===== src/rtl/blink_pkg.sv =====
// Shared types and helpers for the status-LED blink arbiter.
//   blink_state_t : FSM state encoding (IDLE, ON, OFF)
//   div_f         : clock-to-tick divide ratio
//   prio_enc_f    : lowest-set-bit priority encoder (one-hot plus index)
package blink_pkg;

    typedef enum logic [1:0] {
        IDLE = 2'd0,
        ON   = 2'd1,
        OFF  = 2'd2
    } blink_state_t;

    // Widest requester vector the priority encoder handles.
    localparam int MAX_REQ = 32;
    localparam int IDX_W   = 5;

    typedef struct packed {
        logic [MAX_REQ-1:0] onehot;
        logic [IDX_W-1:0]   idx;
    } prio_t;

    function automatic int div_f(input int clk_hz, input int tick_hz);
        return clk_hz / tick_hz;
    endfunction

    // Scans from the top down so the lowest set index is the last write.
    function automatic prio_t prio_enc_f(input logic [MAX_REQ-1:0] req);
        prio_t r;
        r.onehot = '0;
        r.idx    = '0;
        for (int k = MAX_REQ - 1; k >= 0; k--) begin
            if (req[k]) begin
                r.onehot    = '0;
                r.onehot[k] = 1'b1;
                r.idx       = IDX_W'(k);
            end
        end
        return r;
    endfunction

endpackage


===== src/rtl/tick_prescaler.sv =====
// Divides clk_25m_i down to a one-cycle tick every DIV cycles.
//   clk_25m_i : clock
//   rst_n_i   : synchronous active-low reset
//   clr_i     : synchronous clear, wins over counting
//   tick_o    : high during the last cycle of each DIV-cycle window
module tick_prescaler #(
    parameter int DIV = 10
) (
    input  logic clk_25m_i,
    input  logic rst_n_i,
    input  logic clr_i,
    output logic tick_o
);

    localparam int CNT_W = $clog2(DIV);
    localparam logic [CNT_W-1:0] CNT_LAST = CNT_W'(DIV - 1);

    logic [CNT_W-1:0] cnt_q;

    always_ff @(posedge clk_25m_i) begin
        if (!rst_n_i) begin
            cnt_q <= '0;
        end else if (clr_i) begin
            cnt_q <= '0;
        end else if (cnt_q == CNT_LAST) begin
            cnt_q <= '0;
        end else begin
            cnt_q <= cnt_q + CNT_W'(1);
        end
    end

    assign tick_o = (cnt_q == CNT_LAST);

endmodule


===== src/rtl/led_blink_arbiter.sv =====
// Shares one status LED between N_REQ requesters. A fixed-priority pick
// (index 0 highest) chooses the owner, which then gets a full ON and OFF
// phase of its own half-period before anyone else is considered.
//   clk_25m_i     : clock
//   rst_n_i       : synchronous active-low reset
//   req_i         : level request per requester
//   half_period_i : packed half-periods in ticks, field k at [k*PERIOD_W +: PERIOD_W]
//   grant_o       : one-hot LED owner, zero when idle
//   busy_o        : high while a blink period is in progress
//   led_o         : LED drive, active high
//
// state | meaning
// IDLE  | no owner, LED dark, waiting for any request
// ON    | owner's lit half-period is running
// OFF   | owner's dark half-period; re-arbitrates when it expires
module led_blink_arbiter
    import blink_pkg::*;
#(
    parameter int CLK_HZ   = 25000000,
    parameter int TICK_HZ  = 1000,
    parameter int N_REQ    = 4,
    parameter int PERIOD_W = 16
) (
    input  logic                      clk_25m_i,
    input  logic                      rst_n_i,
    input  logic [N_REQ-1:0]          req_i,
    input  logic [N_REQ*PERIOD_W-1:0] half_period_i,
    output logic [N_REQ-1:0]          grant_o,
    output logic                      busy_o,
    output logic                      led_o
);

    localparam int DIV = div_f(CLK_HZ, TICK_HZ);

    if (DIV < 2 || (CLK_HZ % TICK_HZ) != 0) begin : g_bad_div
        $error("led_blink_arbiter: CLK_HZ/TICK_HZ must be an integer >= 2");
    end
    if (N_REQ < 1 || N_REQ > MAX_REQ) begin : g_bad_nreq
        $error("led_blink_arbiter: N_REQ out of range");
    end

    blink_state_t        state_q, state_d;
    logic [N_REQ-1:0]    grant_q, grant_d;
    logic                led_q, led_d;
    logic                busy_q;
    logic [PERIOD_W-1:0] hp_q, hp_d;
    logic [PERIOD_W-1:0] tcnt_q, tcnt_d;
    logic                clr;
    logic                tick;
    logic                phase_end;

    prio_t               pe;
    logic                any_req;
    logic [PERIOD_W-1:0] hp_raw;
    logic [PERIOD_W-1:0] hp_sel;

    tick_prescaler #(
        .DIV (DIV)
    ) u_prescaler (
        .clk_25m_i (clk_25m_i),
        .rst_n_i   (rst_n_i),
        .clr_i     (clr),
        .tick_o    (tick)
    );

    assign pe      = prio_enc_f(MAX_REQ'(req_i));
    assign any_req = |pe.onehot;

    // A zero half-period would never expire against the tick counter,
    // so it is promoted to one tick.
    always_comb begin
        hp_raw = '0;
        for (int k = 0; k < N_REQ; k++) begin
            if (pe.idx == IDX_W'(k)) begin
                hp_raw = half_period_i[k*PERIOD_W +: PERIOD_W];
            end
        end
        hp_sel = (hp_raw == '0) ? PERIOD_W'(1) : hp_raw;
    end

    // hp_q is at least 1 in ON/OFF, so hp_q-1 never underflows there.
    assign phase_end = tick && (tcnt_q == hp_q - PERIOD_W'(1));

    always_comb begin
        state_d = state_q;
        grant_d = grant_q;
        led_d   = led_q;
        hp_d    = hp_q;
        tcnt_d  = tcnt_q;
        clr     = 1'b0;

        case (state_q)
            IDLE: begin
                led_d = 1'b0;
                if (any_req) begin
                    state_d = ON;
                    grant_d = pe.onehot[N_REQ-1:0];
                    hp_d    = hp_sel;
                    led_d   = 1'b1;
                    tcnt_d  = '0;
                    clr     = 1'b1;
                end
            end
            ON: begin
                if (phase_end) begin
                    state_d = OFF;
                    led_d   = 1'b0;
                    tcnt_d  = '0;
                end else if (tick) begin
                    tcnt_d = tcnt_q + PERIOD_W'(1);
                end
            end
            OFF: begin
                if (phase_end) begin
                    tcnt_d = '0;
                    if (any_req) begin
                        state_d = ON;
                        grant_d = pe.onehot[N_REQ-1:0];
                        hp_d    = hp_sel;
                        led_d   = 1'b1;
                        clr     = 1'b1;
                    end else begin
                        state_d = IDLE;
                        grant_d = '0;
                        led_d   = 1'b0;
                    end
                end else if (tick) begin
                    tcnt_d = tcnt_q + PERIOD_W'(1);
                end
            end
            default: begin
                state_d = IDLE;
                grant_d = '0;
                led_d   = 1'b0;
            end
        endcase
    end

    always_ff @(posedge clk_25m_i) begin
        if (!rst_n_i) begin
            state_q <= IDLE;
            grant_q <= '0;
            led_q   <= 1'b0;
            busy_q  <= 1'b0;
            hp_q    <= '0;
            tcnt_q  <= '0;
        end else begin
            state_q <= state_d;
            grant_q <= grant_d;
            led_q   <= led_d;
            busy_q  <= (state_d != IDLE);
            hp_q    <= hp_d;
            tcnt_q  <= tcnt_d;
        end
    end

    assign grant_o = grant_q;
    assign busy_o  = busy_q;
    assign led_o   = led_q;

endmodule


===== config.mk =====
export PLATFORM = ihp-sg13g2
export DESIGN_NAME = led_blink_arbiter
export DESIGN_NICKNAME = d
export VERILOG_FILES = /design/src/rtl/blink_pkg.sv /design/src/rtl/tick_prescaler.sv /design/src/rtl/led_blink_arbiter.sv
export SDC_FILE = /design/constraint.sdc
export NUM_CORES = 1
export LEC_CHECK = 0
export BUFFER_PORTS_ARGS = -buffer_cell sg13g2_buf_2
export CAP_MARGIN = 20
export CORE_UTILIZATION = 55
export DETAILED_ROUTE_END_ITERATION = 10
export GPL_TIMING_DRIVEN = 0
export MAX_ROUTING_LAYER = Metal4
export PLACE_DENSITY = 0.84
export SLEW_MARGIN = 30
export SYNTH_ARGS = -nofsm -noshare
export SYNTH_HDL_FRONTEND = slang
export SYNTH_HIERARCHICAL = 1
export SYNTH_SLANG_ARGS = --single-unit

===== constraint.sdc =====
create_clock -name clk_25m_i -period 4.24 [get_ports clk_25m_i]
set_input_delay 1.06 -clock clk_25m_i [delete_from_list [all_inputs] [get_ports clk_25m_i]]
set_output_delay 1.06 -clock clk_25m_i [all_outputs]
set_load 0.05 [all_outputs]

Word-level counts from Yosys, hierarchy flattened
Index checks and enable logic that the tools add are counted.
{"block": "classes", "n_addsub": 3, "mul": 0, "div": 0, "n_lt_le_gt_ge": 0, "eq_ne": 11, "shift": 0, "n_mux": 31, "n_bitwise": 2, "reduce_logical": 14}
{"operator": "$mux 16", "n": 10}
{"operator": "$mux 37", "n": 3}
{"operator": "$pmux 16 s2", "n": 2}
{"operator": "$reduce_or 32->1", "n": 1}
{"operator": "$add 16x1->16 const B", "n": 1}
{"operator": "$eq 16x16->1", "n": 1}
{"operator": "$logic_not 16->1", "n": 1}
{"operator": "$sub 16x1->16 const B", "n": 1}
{"operator": "$add 15x1->15 const B", "n": 1}
{"operator": "$eq 15x15->1 const B", "n": 1}
{"operator": "$mux 4", "n": 3}
{"operator": "$pmux 4 s3", "n": 1}
{"operator": "$eq 5x2->1 const B", "n": 2}
{"operator": "$mux 9", "n": 1}
{"operator": "$mux 2", "n": 3}
{"operator": "$ne 2x2->1 const B", "n": 3}
{"operator": "$pmux 2 s3", "n": 1}
{"operator": "$reduce_and 3->1", "n": 2}
{"operator": "$reduce_bool 2->1", "n": 3}
{"operator": "$eq 5x1->1 const B", "n": 1}
{"operator": "$logic_not 5->1", "n": 1}
{"operator": "$mux 1", "n": 5}
{"operator": "$reduce_and 2->1", "n": 2}
{"operator": "$ne 3x1->1 const B", "n": 1}
{"operator": "other kinds (9)", "n": 10}
{"block": "word_totals", "reg_bits": 55, "latchBits": 0, "ram_bits": 0, "rom_bits": 0, "out_inout_bits": 6, "mem_count": 0}

Logic depth before layout (Yosys ltp)
Gate-level depths: netlist (run 1).
{"block": "logic_depth", "depth_word": 14, "mapped_depth": 15, "depth_no_buf": 11}

Hierarchy
The synthesis (run 1) kept the hierarchy.
{"module": "led_blink_arbiter", "n_inst": 1, "cells_per_inst": 380, "area_per_inst_um2": 5472.0, "seq_area_each_um2": 1959.6}
{"module": "tick_prescaler", "n_inst": 1, "cells_per_inst": 80, "area_per_inst_um2": 1375.3, "seq_area_each_um2": 734.8}

Least setup slack after synthesis (run 1)
OpenSTA, ideal clock, no wires.
{"block": "synth_timing", "path_type": "input to register", "from": "input req_i[2]", "to": "register tcnt_q[15]", "t_arrival_ns": 2.226, "path_slack_ns": 1.875, "stages": 8, "path_cell_list": "buf_1 -> or4_2 -> a22oi_1 -> nor4_2 -> and4_1 -> nand3_1 -> xor2_1 -> nor4_1"}
{"block": "synth_between", "elab_chain_cells": 6}
{"item": "start: declaration", "line_no": "led_blink_arbiter.sv:26", "text": "input logic [N_REQ-1:0] req_i,"}
{"item": "$mux 37 (3 in a row)", "line_no": "blink_pkg.sv:32", "text": "if (req[k]) begin"}
{"item": "$reduce_or 32->1", "line_no": "led_blink_arbiter.sv:67", "text": "assign any_req = |pe.onehot;"}
{"item": "$ne 2x2->1 (no line)"}
{"item": "$reduce_and 3->1 (no line)"}
{"item": "end signal: assignment", "line_no": "led_blink_arbiter.sv:153", "text": "tcnt_q <= tcnt_d;"}
{"item": "end: declaration", "line_no": "led_blink_arbiter.sv:47", "text": "logic [PERIOD_W-1:0] tcnt_q, tcnt_d;"}
No other way between the ends.
A chain may end at the register's enable or synchronous reset.

Worst setup path after layout (run 1)
{"block": "layout_timing", "from": "register hp_q[0]", "to": "register u_prescaler.cnt_q[13]"}
{"block": "layout_between", "elab_chain_cells": 6}
{"item": "start: declaration", "line_no": "led_blink_arbiter.sv:46", "text": "logic [PERIOD_W-1:0] hp_q, hp_d;"}
{"item": "start signal: assignment", "line_no": "led_blink_arbiter.sv:152", "text": "hp_q <= hp_d;"}
{"item": "$sub 16x1->16", "line_no": "led_blink_arbiter.sv:82", "text": "assign phase_end = tick && (tcnt_q == hp_q - PERIOD_W'(1));"}
{"item": "$eq 16x16->1", "line_no": "led_blink_arbiter.sv:82"}
{"item": "$logic_and 1x1->1", "line_no": "led_blink_arbiter.sv:82"}
{"item": "$mux 1", "line_no": "led_blink_arbiter.sv:114", "text": "if (phase_end) begin"}
{"item": "$pmux 1 s2", "line_no": "led_blink_arbiter.sv:92", "text": "case (state_q)"}
{"item": "named net clr", "line_no": "led_blink_arbiter.sv:48", "text": "logic clr;"}
{"item": "$reduce_or 3->1 (no line)"}
{"item": "end signal: assignment", "line_no": "tick_prescaler.sv:28", "text": "cnt_q <= cnt_q + CNT_W'(1);"}
{"item": "end: declaration", "line_no": "tick_prescaler.sv:18", "text": "logic [CNT_W-1:0] cnt_q;"}
The timed path passes the listed nets, and every way through them passes these cells.

==> qor.csv, run 1 <==
metric,value,unit
path_clk_slew,50,ps
grt_pass1_wl,24100,um
drtAntennaViolNets,0,
start_util,56.3,%
final_common_cell,buf_2,
wl_metal3,6500,um
r2r_cells,18,
antenna_found_initial,0,
numPortBuffers,74,
whs_path_depth,2,
gp_congestion,0.775,
firstDrtPassIters,5,
avgSynthCellArea,14.9,sq um
rsz0062_at_grt,false,
yosys_warnings,4,
vias_per_cell,6.16,
drv_fanout,0,
drt_iter0_drc,282,
placed_area,8080,sq um
tap_cells,0,
wl_metal2,7570,um
drive_gt1_share,17.2,%
cp-start-kind,register,
cap_viol_max_count,0,
final_area,8210,sq um
row_count,29,
h-tree-depth,3,
seq_area_frac_synth,39.3,%
clk_latency,230,ps
fmax,338,MHz
n_antenna_cell,0,
hold_class,reg -> reg,
min_period,2960,ps
r2r_start,hp_q[0],
holdCritStartpoint,led_o,
ys_types,39,
crit_arrival,3060,ps
layout_setup_ws,1280,ps
areaGrowthSynthToFinish,20.0,%
pre_cts_ws,1150,ps
irDropWorstVdd,0.00130,V
crit_chain,nor4_2 -> buf_8 -> buf_1 -> nand3_1 -> mux2_1 -> nand2_1 -> and4_1 -> o21ai_1 -> buf_4 -> buf_1 -> buf_16 -> buf_1 -> inv_1 -> nor2b_1 -> o21ai_1 -> buf_8 -> buf_1 -> nor2_1,
dp_hpwl,12600,um
crit_path_frequent_cell,buf_1,
grt_max_degree,9,
dieArea,21500,sq um
critical_path_required,4340,ps
finalCritPeriodShare,69.9,%
route.final.wire_length,14900,um
crit_type,reg -> reg,
slew_violations,0,
cp_slowest_stage_delay,290,ps
hold_viol,0,
cts_tree,done,
post_cts_resized,0,
pin_count,76,
crit_buf_inv,9,
power.total,1100,uW
worst_path_max_delay_cell,nor4_2,
slew_headroom,80.5,%
metal4WireLength,830,um
synth-seq-cells,55,
syn_inst,460,
timing.rr.end,u_prescaler/cnt_q[13],
nFillCells,621,
routed.top_layer,Metal4,
grt_pass1_vias,3830,
critical_path_peak_fanout,8,
worst_pin_slew,488,ps
regToRegSetupSlack,1280,ps
path_delay_family,buffers and inverters,
p_leak,0.278,uW
grt_overflow_total,0,
drc,0,
final_nets,692,
whs_endpoint,led_o,
power_density,134,nW/um^2
die_w,147,um
cp-end-kind,register,
postCtsSetupRepairBufs,0,
syn_area,6850,sq um
final_core_util,67.6,%
num_vias,3823,
final_cell_mix,"buf_2 (79), dfrbpq_1 (55), tiehi (55)",
cts_buffer_depth,2,
grt_usage,13.6,%
fp.dieH,147,um
wl_per_cell,24.0,um
cts_made_buffers,9,
core_area,12200,sq um
fin_setup_tns,0,ps
finalSetupViolations,0,
clockRootBuffer,buf_4,
fin_worst_skew,7.39,ps
status,"finished, final reports clean",
numClockSinks,55,
hold_buffers,0,
==> flip-flops by register name, summed over array words and instances, names as in the netlist <==
| signal | cells |
|---|---|
| hp_q | 16 |
| state_q | 2 |
| led_o | 1 |
| busy_o | 1 |
| tcnt_q | 16 |
| grant_o | 4 |
| u_prescaler/cnt_q | 15 |
==> through the flow <==
step / instances / hold WS (ps)
2_1_floorplan: 513 / 278
3_3_place_gp: 587 / 300
3_5_place_dp: 611 / 304
4_1_cts: 621 / 317
5_1_grt: 621 / 339
6_report: 621 / 312
==> report_power, final <==
| group | switching, uW | internal (uW) | total (uW) |
|---|---|---|---|
| sequential | 12.6 | 725 | 737 |
| combinational | 99.7 | 80.1 | 180 |
| clock | 102 | 78.9 | 181 |
| total | 214 | 884 | 1100 |
==> per-layer routing <==
layer   global-route usage [%]  vias to the layer above
Metal5                       -                        -
Metal4                   0.237                        0
Metal3                    15.1                      176
Metal2                    25.0                     1694
Metal1                       -                     1953
==> logic make-up (layout without fill, tap and decap cells) <==
family	count (synthesis)	count (layout)	synth area share, %
flops	55	55	39.3
compound gates	66	66	10.9
xor+xnor	41	41	8.69
mux	8	8	2.17
other cells	2	55	0.212
simple gates	234	234	31.7
buf+inv	54	162	7.02
==> final cells by class <==
class                           instances  area (sq um)  area share, %
Tie cell                               55           399           4.86
Inverter                               27           147           1.79
Sequential cell                        55          2690           32.8
Clock inverter                          1          5.44         0.0663
Timing Repair Buffer                   98           846           10.3
Multi-Input combinational cell        349          3660           44.5
Clock buffer                            9           131           1.59
Buffer                                 27           334           4.06
==> tightest hold or removal path, stage by stage, from the launching register on <==
cell and delay (ps):
dfrbpq_1 180, nand3_1 40, a21oi_1 60
==> how the worst max path moves through the flow <==
| stage | from | end | slack [ps] | cells after the start |
|---|---|---|---|---|
| after floorplan | req_i[2] | tcnt_q[15] | 1880 | 8 |
| after global placement | req_i[0] | hp_q[0] | 1660 | 10 |
| after detailed placement | req_i[2] | u_prescaler/cnt_q[13] | 1150 | 14 |
| after CTS | hp_q[1] | u_prescaler/cnt_q[13] | 1300 | 18 |
| after global routing | hp_q[1] | u_prescaler/cnt_q[13] | 1060 | 18 |
| final | hp_q[0] | u_prescaler/cnt_q[13] | 1280 | 18 |
==> cell usage after synthesis <==
library cell | n | area [sq um]
or3_2 | 1 | 14.5
nor3_1 | 7 | 63.5
nor4_1 | 22 | 240
a21o_1 | 7 | 88.9
a22oi_1 | 6 | 65.1
nor2b_1 | 9 | 81.6
nand2b_1 | 7 | 63.5
mux2_2 | 2 | 39.9
a21oi_1 | 12 | 109
and4_2 | 2 | 32.7
nand2_1 | 37 | 269
a221oi_1 | 20 | 290
and2_1 | 15 | 136
nor3_2 | 1 | 16.3
dlygate4sd2_1 | 3 | 43.5
dfrbpq_1 | 55 | 2690
xor2_1 | 18 | 261
buf_2 | 5 | 45.4
or2_1 | 1 | 9.07
or4_2 | 1 | 16.3
nand3_1 | 41 | 372
or3_1 | 1 | 12.7
mux2_1 | 6 | 109
o21ai_1 | 21 | 191
inv_1 | 27 | 147
and3_1 | 3 | 38.1
nand4_1 | 26 | 283
and4_1 | 2 | 29.0
buf_1 | 11 | 79.8
nor2_1 | 50 | 363
buf_16 | 1 | 45.4
buf_8 | 2 | 47.2
buf_4 | 5 | 72.6
or4_1 | 2 | 29.0
xnor2_1 | 23 | 334
tiehi | 2 | 14.5
nand3b_1 | 2 | 25.4
nor4_2 | 3 | 65.3
nand2_2 | 1 | 10.9
Note: power is estimated with default switching activity, not from simulation.
==> run 2, diff against run 1 <==
- ABC_AREA: not set -> 1
- CORE_UTILIZATION: 55 -> 51
- PLACE_DENSITY: 0.84 -> 0.83
- clock period: 4.24 -> 2.55 ns (I/O delays scaled with it)
==> run 2 against run 1 <==
- clock skew barely moved
- combinational power rose by 63%
- clock-buffer cell count unchanged
- critical path depth grew 8
- core utilization is 2.6 points lower
- final cell count rose by 9.5%
- flip-flop and latch count stayed put
- first-iteration DRC count is 15% lower
- total power up 66%
- largest power group unchanged
- highest routed layer unchanged
==> qor.csv, run 2 <==
metric,value,unit,change
final_common_cell,nand2_1,,was buf_2
antenna_found_initial,0,,unchanged
worst_pin_slew,306,ps,was 488 ps
crit_type,reg -> reg,,unchanged
drive_gt1_share,20.0,%,was 17.2%
synth.largest_area_cell,dfrbpq_1,,unchanged
crit_buf_inv,6,,was 9
slew_violations,0,,unchanged
syn_area,6530,sq um,was 6850 sq um
synth_comb_area_leader,simple AND/OR/NAND/NOR gates,,unchanged
drt_iter0_drc,241,,was 282
switchingPower,357,uW,was 214 uW
dp_hpwl,10200,um,was 12600 um
cp-end-kind,register,,unchanged
critical_path_peak_fanout,8,,unchanged
hold_class,reg -> reg,,unchanged
n_antenna_cell,0,,unchanged
dieArea,21900,sq um,was 21500 sq um
areaGrowthSynthToFinish,23.1,%,was 20.0%
finalSetupViolations,0,,unchanged
min_period,2310,ps,was 2960 ps
start_util,52.8,%,was 56.3%
power.share.clock,16.6,%,was 16.5%
synth.area.mux_share,0,%,was 2.17%
grt_pass1_wl,20100,um,was 24100 um
firstDrtPassIters,4,,was 5
synth_xor_area_share,4.00,%,was 8.69%
numPortBuffers,75,,was 74
yosysMostFrequentCell,nand2_1,,was dfrbpq_1
avgSynthCellArea,12.7,sq um,was 14.9 sq um
synth_top_flop_cell,dfrbpq_1,,unchanged
path_clk_slew,50,ps,about the same
fmax,433,MHz,was 338 MHz
cp-start-kind,register,,unchanged
final_cell_mix,"nand2_1 (132), buf_2 (78), inv_1 (63), nor2_1 (63), tiehi (55)",,"was buf_2 (79), dfrbpq_1 (55), tiehi (55)"
ys_types,31,,was 39
grt_usage,11.0,%,was 13.6%
route.final.wire_length,12400,um,was 14900 um
tap_cells,0,,unchanged
core_area,12400,sq um,was 12200 sq um
drc,0,,unchanged
gp_congestion,0.769,,was 0.775
synth-simple-area-share,43.4,%,was 31.7%
fin_worst_skew,7.03,ps,was 7.39 ps
hold_viol,0,,unchanged
crit_arrival,2430,ps,was 3060 ps
cts_tree,done,,unchanged
slew_headroom,87.8,%,was 80.5%
p_leak,0.304,uW,was 0.278 uW
worst_path_max_delay_cell,dfrbpq_1,,was nor4_2
num_vias,3573,,was 3823
p_sw_share,19.6,%,was 19.5%
drv_fanout,0,,unchanged
cp_slowest_stage_delay,230,ps,was 290 ps
final_nets,751,,was 692
fp.dieH,148,um,was 147 um
pin_count,76,,unchanged
top_regs,"hp_q (16), tcnt_q (16), u_prescaler/cnt_q (15)",,unchanged
synth.area.top_cells,"dfrbpq_1 (41%), nand2_1 (15%), nor2_1 (7.2%)",,"was dfrbpq_1 (39%), nand3_1 (5.4%), nor2_1 (5.3%)"
finalCritPeriodShare,90.5,%,was 69.9%
yosys_warnings,4,,unchanged
final_area,8040,sq um,was 8210 sq um
power_density,227,nW/um^2,was 134 nW/um^2
cap_viol_max_count,0,,unchanged
drtAntennaViolNets,0,,unchanged
cts_buffer_depth,2,,unchanged
wl_per_cell,18.2,um,was 24.0 um
h-tree-depth,3,,unchanged
vias_per_cell,5.25,,was 6.16
numClockSinks,55,,unchanged
cts_made_buffers,9,,unchanged
placed_area,7670,sq um,was 8080 sq um
critical_path_required,2680,ps,was 4340 ps
path_delay_family,simple AND/OR/NAND/NOR gates,,was buffers and inverters
fin_cells,680,,was 621
clockRootBuffer,buf_4,,unchanged
synth-compound-area-share,3.75,%,was 10.9%
placed_cells_incl_taps,651,,was 611
row_count,29,,unchanged
crit_path_frequent_cell,nand2_1,,was buf_1
final_core_util,65.0,%,was 67.6%
synth-seq-cells,55,,unchanged
p_seq_share,67.3,%,was 67.2%
syn_inst,512,,was 460
grt_overflow_total,0,,unchanged
status,"finished, final reports clean",,unchanged
grt_max_degree,9,,unchanged
die_w,148,um,was 147 um
synth_common_cells,"nand2_1 (133), nor2_1 (65), inv_1 (64), dfrbpq_1 (55), nand3_1 (35)",,"was dfrbpq_1 (55), nor2_1 (50), nand3_1 (41), nand2_1 (37), inv_1 (27)"
irDropWorstVdd,0.00383,V,was 0.00130 V
seq_area_frac_synth,41.3,%,was 39.3%
synth_top_area_share,41.3,%,was 39.3%
p_int,1470,uW,was 884 uW
grt_pass1_vias,3483,,was 3830
comb_power_share,16.1,%,was 16.4%
clk_latency,230,ps,about the same
[run 2: changes by cell type in the layout (fill, tap and decap cells not counted), sizes merged, moves of 7 or more]
cell | before | now
xor2 | 18 | 2
nand4 | 26 | 19
and2 | 15 | 1
xnor2 | 23 | 16
o21ai | 21 | 5
nor4 | 25 | 1
nor2 | 50 | 86
inv | 28 | 66
a221oi | 20 | 4
mux2 | 8 | 0
nor3 | 8 | 31
nand2 | 38 | 138
[run 2: routing by layer]
| metal | routed length, um | vias up | share of wire [%] | GRT usage (%) |
|---|---|---|---|---|
| Metal1 | - | 1949 | - | - |
| Metal2 | 6330 | 1538 | 51 | 19.6 |
| Metal3 | 5610 | 86 | 45 | 12.7 |
| Metal4 | 430 | 0 | 3.5 | 0.126 |
| Metal5 | 0 | - | 0 | - |
[run 2: kinds of logic (layout without fill, tap and decap cells)]
group | after synthesis | after routing
buffers and inverters | 79 | 194
AO/OA/AOI/OAI | 23 | 23
flip-flops | 55 | 55
other | 2 | 55
AND/OR/NAND/NOR | 335 | 335
XOR/XNOR | 18 | 18
[run 2: power groups by stage]
stage / Combinational [uW] / Sequential, uW / Clock, uW
after CTS: 278 / 1230 / 315
after global routing: 328 / 1230 / 344
after global placement: 258 / 1240 / 0
after floorplan: 180 / 1250 / 0
final: 293 / 1230 / 303
after detailed placement: 273 / 1250 / 0
[run 2: cell type report]
class / instances / area [sq um]
Timing Repair Buffer: 106 / 954
Tie cell: 55 / 399
Clock buffer: 9 / 131
Fill cell: 658 / 4330
Sequential cell: 55 / 2700
Multi-Input combinational cell: 376 / 3370
Inverter: 65 / 367
Buffer: 13 / 114
Clock inverter: 1 / 5.44
[run 2: path summary, 6_finish.rpt]
check,startpoint,to,slack [ps],cells after the start
setup / recovery,u_prescaler/cnt_q[13],u_prescaler/cnt_q[13],240,26
hold / removal,u_prescaler/cnt_q[0],u_prescaler/cnt_q[0],280,1
setup reg to reg,u_prescaler/cnt_q[13],u_prescaler/cnt_q[13],240,26
hold reg to reg,u_prescaler/cnt_q[0],u_prescaler/cnt_q[0],280,1
[run 2: timing repair]
action | in CTS | in global routing
gates resized for setup | 8 | 12
hold buffers | 0 | 0
pin swaps | 2 | 10
setup endpoints to repair | 33 | 37
setup buffers | 4 | 16
[run 2: per-stage QoR]
| stage | setup WS (ps) | power (uW) | hold slack [ps] | setup TNS, ps |
|---|---|---|---|---|
| global placement | -331 | 1500 | 271 | -3660 |
| finish | 242 | 1830 | 282 | 0 |
| detailed placement | -778 | 1520 | 277 | -12680 |
| CTS | 36.5 | 1820 | 286 | 0 |
| global route | -20.9 | 1900 | 305 | -20.9 |
| floorplan | 304 | 1430 | 258 | 0 |
==> run 3, diff against run 2 <==
- SETUP_SLACK_MARGIN: not set -> 0.3
==> run 3 against run 2 <==
- via count grew 3.4%
- clock-buffer cell count is the same
- clock skew grew 2.0 ps
- total power grew 2.2%
- non-clock buffer count grew 10
- die area is the same
- first-iteration DRC count shrank 1.7%
- sequential power is essentially flat
- final area grew 6.3%
- combinational power grew 12%
==> qor.csv, run 3 (synthesis gave the netlist of run 2 again) <==
metric,value,unit,change
status,"finished, final reports clean",,unchanged
cts_made_buffers,9,,unchanged
tap_cells,0,,unchanged
numPortBuffers,75,,unchanged
drt_iter0_drc,237,,was 241
crit_path_frequent_cell,nor3_2,,was nand2_1
path_clk_slew,50,ps,about the same
switchingPower,374,uW,was 357 uW
vias_per_cell,5.36,,was 5.25
antenna_found_initial,0,,unchanged
firstDrtPassIters,4,,unchanged
pin_count,76,,unchanged
cts_tree,done,,unchanged
wl_metal3,5860,um,was 5610 um
cp_slowest_stage_delay,210,ps,was 230 ps
power.share.clock,16.4,%,was 16.6%
start_util,52.8,%,unchanged
hold_class,reg -> reg,,unchanged
p_seq_share,66.0,%,was 67.3%
numClockSinks,55,,unchanged
gp_congestion,0.769,,unchanged
p_leak,0.289,uW,was 0.304 uW
critical_path_peak_fanout,8,,unchanged
crit_chain,nor2_2 -> nand4_1 -> nor3_2 -> nand4_1 -> nor3_2 -> nand4_1 -> a21oi_1 -> nor2_2 -> nand3_1 -> buf_4 -> nand2_2 -> nand2_2 -> inv_4 -> buf_8 -> buf_16 -> nor3_2 -> inv_2 -> buf_8 -> buf_16 -> nor3_2,,
pre_cts_ws,-778,ps,unchanged
layout_setup_ws,267,ps,was 242 ps
final_nets,761,,was 751
grt_overflow_total,0,,unchanged
fin_setup_tns,0,ps,unchanged
hold_viol,0,,unchanged
top_regs,"hp_q (16), tcnt_q (16), u_prescaler/cnt_q (15)",,unchanged
crit_type,reg -> reg,,unchanged
crit_arrival,2390,ps,was 2430 ps
register_area,2710,sq um,was 2700 sq um
slew_headroom,88.3,%,was 87.8%
drv_fanout,0,,unchanged
grt_max_degree,9,,unchanged
cp-end-kind,register,,unchanged
min_period,2280,ps,was 2310 ps
row_count,29,,unchanged
nFillCells,595,,was 658
h-tree-depth,3,,unchanged
worst_pin_slew,294,ps,was 306 ps
holdWs,268,ps,was 282 ps
metal4WireLength,892,um,was 430 um
drc,0,,unchanged
fp.dieH,148,um,unchanged
fin_worst_skew,9.07,ps,was 7.03 ps
areaGrowthSynthToFinish,30.9,%,was 23.1%
clk_latency,230,ps,about the same
core_area,12400,sq um,unchanged
grt_pass1_vias,3535,,was 3483
drtAntennaViolNets,0,,unchanged
num_vias,3696,,was 3573
grt_usage,11.3,%,was 11.0%
cap_viol_max_count,0,,unchanged
finalCritPeriodShare,89.5,%,was 90.5%
p_sw_share,20.1,%,was 19.6%
route.final.wire_length,13800,um,was 12400 um
wl_metal2,7060,um,was 6330 um
multi_input_area,3470,sq um,was 3370 sq um
n_antenna_cell,0,,unchanged
dieArea,21900,sq um,unchanged
grt_pass1_wl,20600,um,was 20100 um
comb_power_share,17.6,%,was 16.1%
dp_hpwl,10200,um,unchanged
die_w,148,um,unchanged
p_int,1490,uW,was 1470 uW
final_cell_mix,"nand2_1 (125), buf_2 (78), inv_1 (59), nor2_1 (59), tiehi (55)",,"was nand2_1 (132), buf_2 (78), inv_1 (63), nor2_1 (63), tiehi (55)"
rsz0062_at_grt,true,,
slew_violations,0,,unchanged
cts_buffer_depth,2,,unchanged
worst_path_max_delay_cell,dfrbpq_2,,was dfrbpq_1
cp-start-kind,register,,unchanged
clockRootBuffer,buf_4,,unchanged
drive_gt1_share,25.9,%,was 20.0%
wl_per_cell,20.0,um,was 18.2 um
final_common_cell,nand2_1,,unchanged
power_density,218,nW/um^2,was 227 nW/um^2
finalSetupViolations,0,,unchanged
critical_path_required,2660,ps,was 2680 ps
irDropWorstVdd,0.00209,V,was 0.00383 V
fmax,438,MHz,was 433 MHz
## run 3: cell types whose count changed in the layout (fill, tap and decap cells not counted)
cell	delta
nor3_1	-9
nor3_2	+9
buf_8	+7
dfrbpq_1	-7
dfrbpq_2	+7
nand2_1	-7
nand2_2	+7
buf_16	+5
inv_1	-4
nor2_1	-4
nor2_2	+4
buf_1	-2
inv_2	+2
inv_4	+2
## run 3: power groups by stage
stage	Sequential (uW)	Clock, uW	Combinational [uW]
after floorplan	1250	0	180
after global placement	1240	0	258
after detailed placement	1250	0	273
after CTS	1230	315	297
after global routing	1230	353	363
final	1230	306	328
## run 3: worst paths after layout
path | from | slack (ps) | end | cells after the start
max | hp_q[1] | 270 | u_prescaler/cnt_q[1] | 20
min reg2reg | u_prescaler/cnt_q[0] | 270 | u_prescaler/cnt_q[0] | 1
min | u_prescaler/cnt_q[0] | 270 | u_prescaler/cnt_q[0] | 1
max reg2reg | hp_q[1] | 270 | u_prescaler/cnt_q[1] | 20
## run 3: critical path: cells and delay by family, from the launching register on
family	cells	cell delay, ps
flip-flops	1	210
AND/OR/NAND/NOR	12	1300
buffers and inverters	7	520
AO/OA/AOI/OAI	1	130
## run 3: area by class of cell
cell class | count | area share [%]
Clock inverter | 1 | 0.0637
Clock buffer | 9 | 1.53
Tie cell | 55 | 4.67
Buffer | 14 | 2.21
Inverter | 65 | 4.46
Timing Repair Buffer | 115 | 14.7
Sequential cell | 55 | 31.7
Multi-Input combinational cell | 376 | 40.6
## run 3: metrics by stage
step                      instances  power, uW  utilization, %  instance area [sq um]
after floorplan                 565       1430               -                   6910
after global routing            690       1950            69.1                   8550
after global placement          640       1500            61.4                   7590
after CTS                       675       1840            65.8                   8140
after detailed placement        651       1520            62.0                   7670
final                           690       1870            69.1                   8550
## run 3: repair_timing
| item | CTS | global route |
|---|---|---|
| endpoints found under the setup margin | 55 | 54 |
| pin swaps | 11 | 25 |
| hold buffers | 0 | 0 |
| resized for setup | 36 | 48 |
| setup buffers | 14 | 15 |
## run 3: per-layer routing
layer	up-vias	part of all wire, %	global-route usage, %
Metal4	0	6.5	0
Metal2	1594	51	20.5
Metal5	-	0	-
Metal3	129	42	12.9
Metal1	1973	-	-
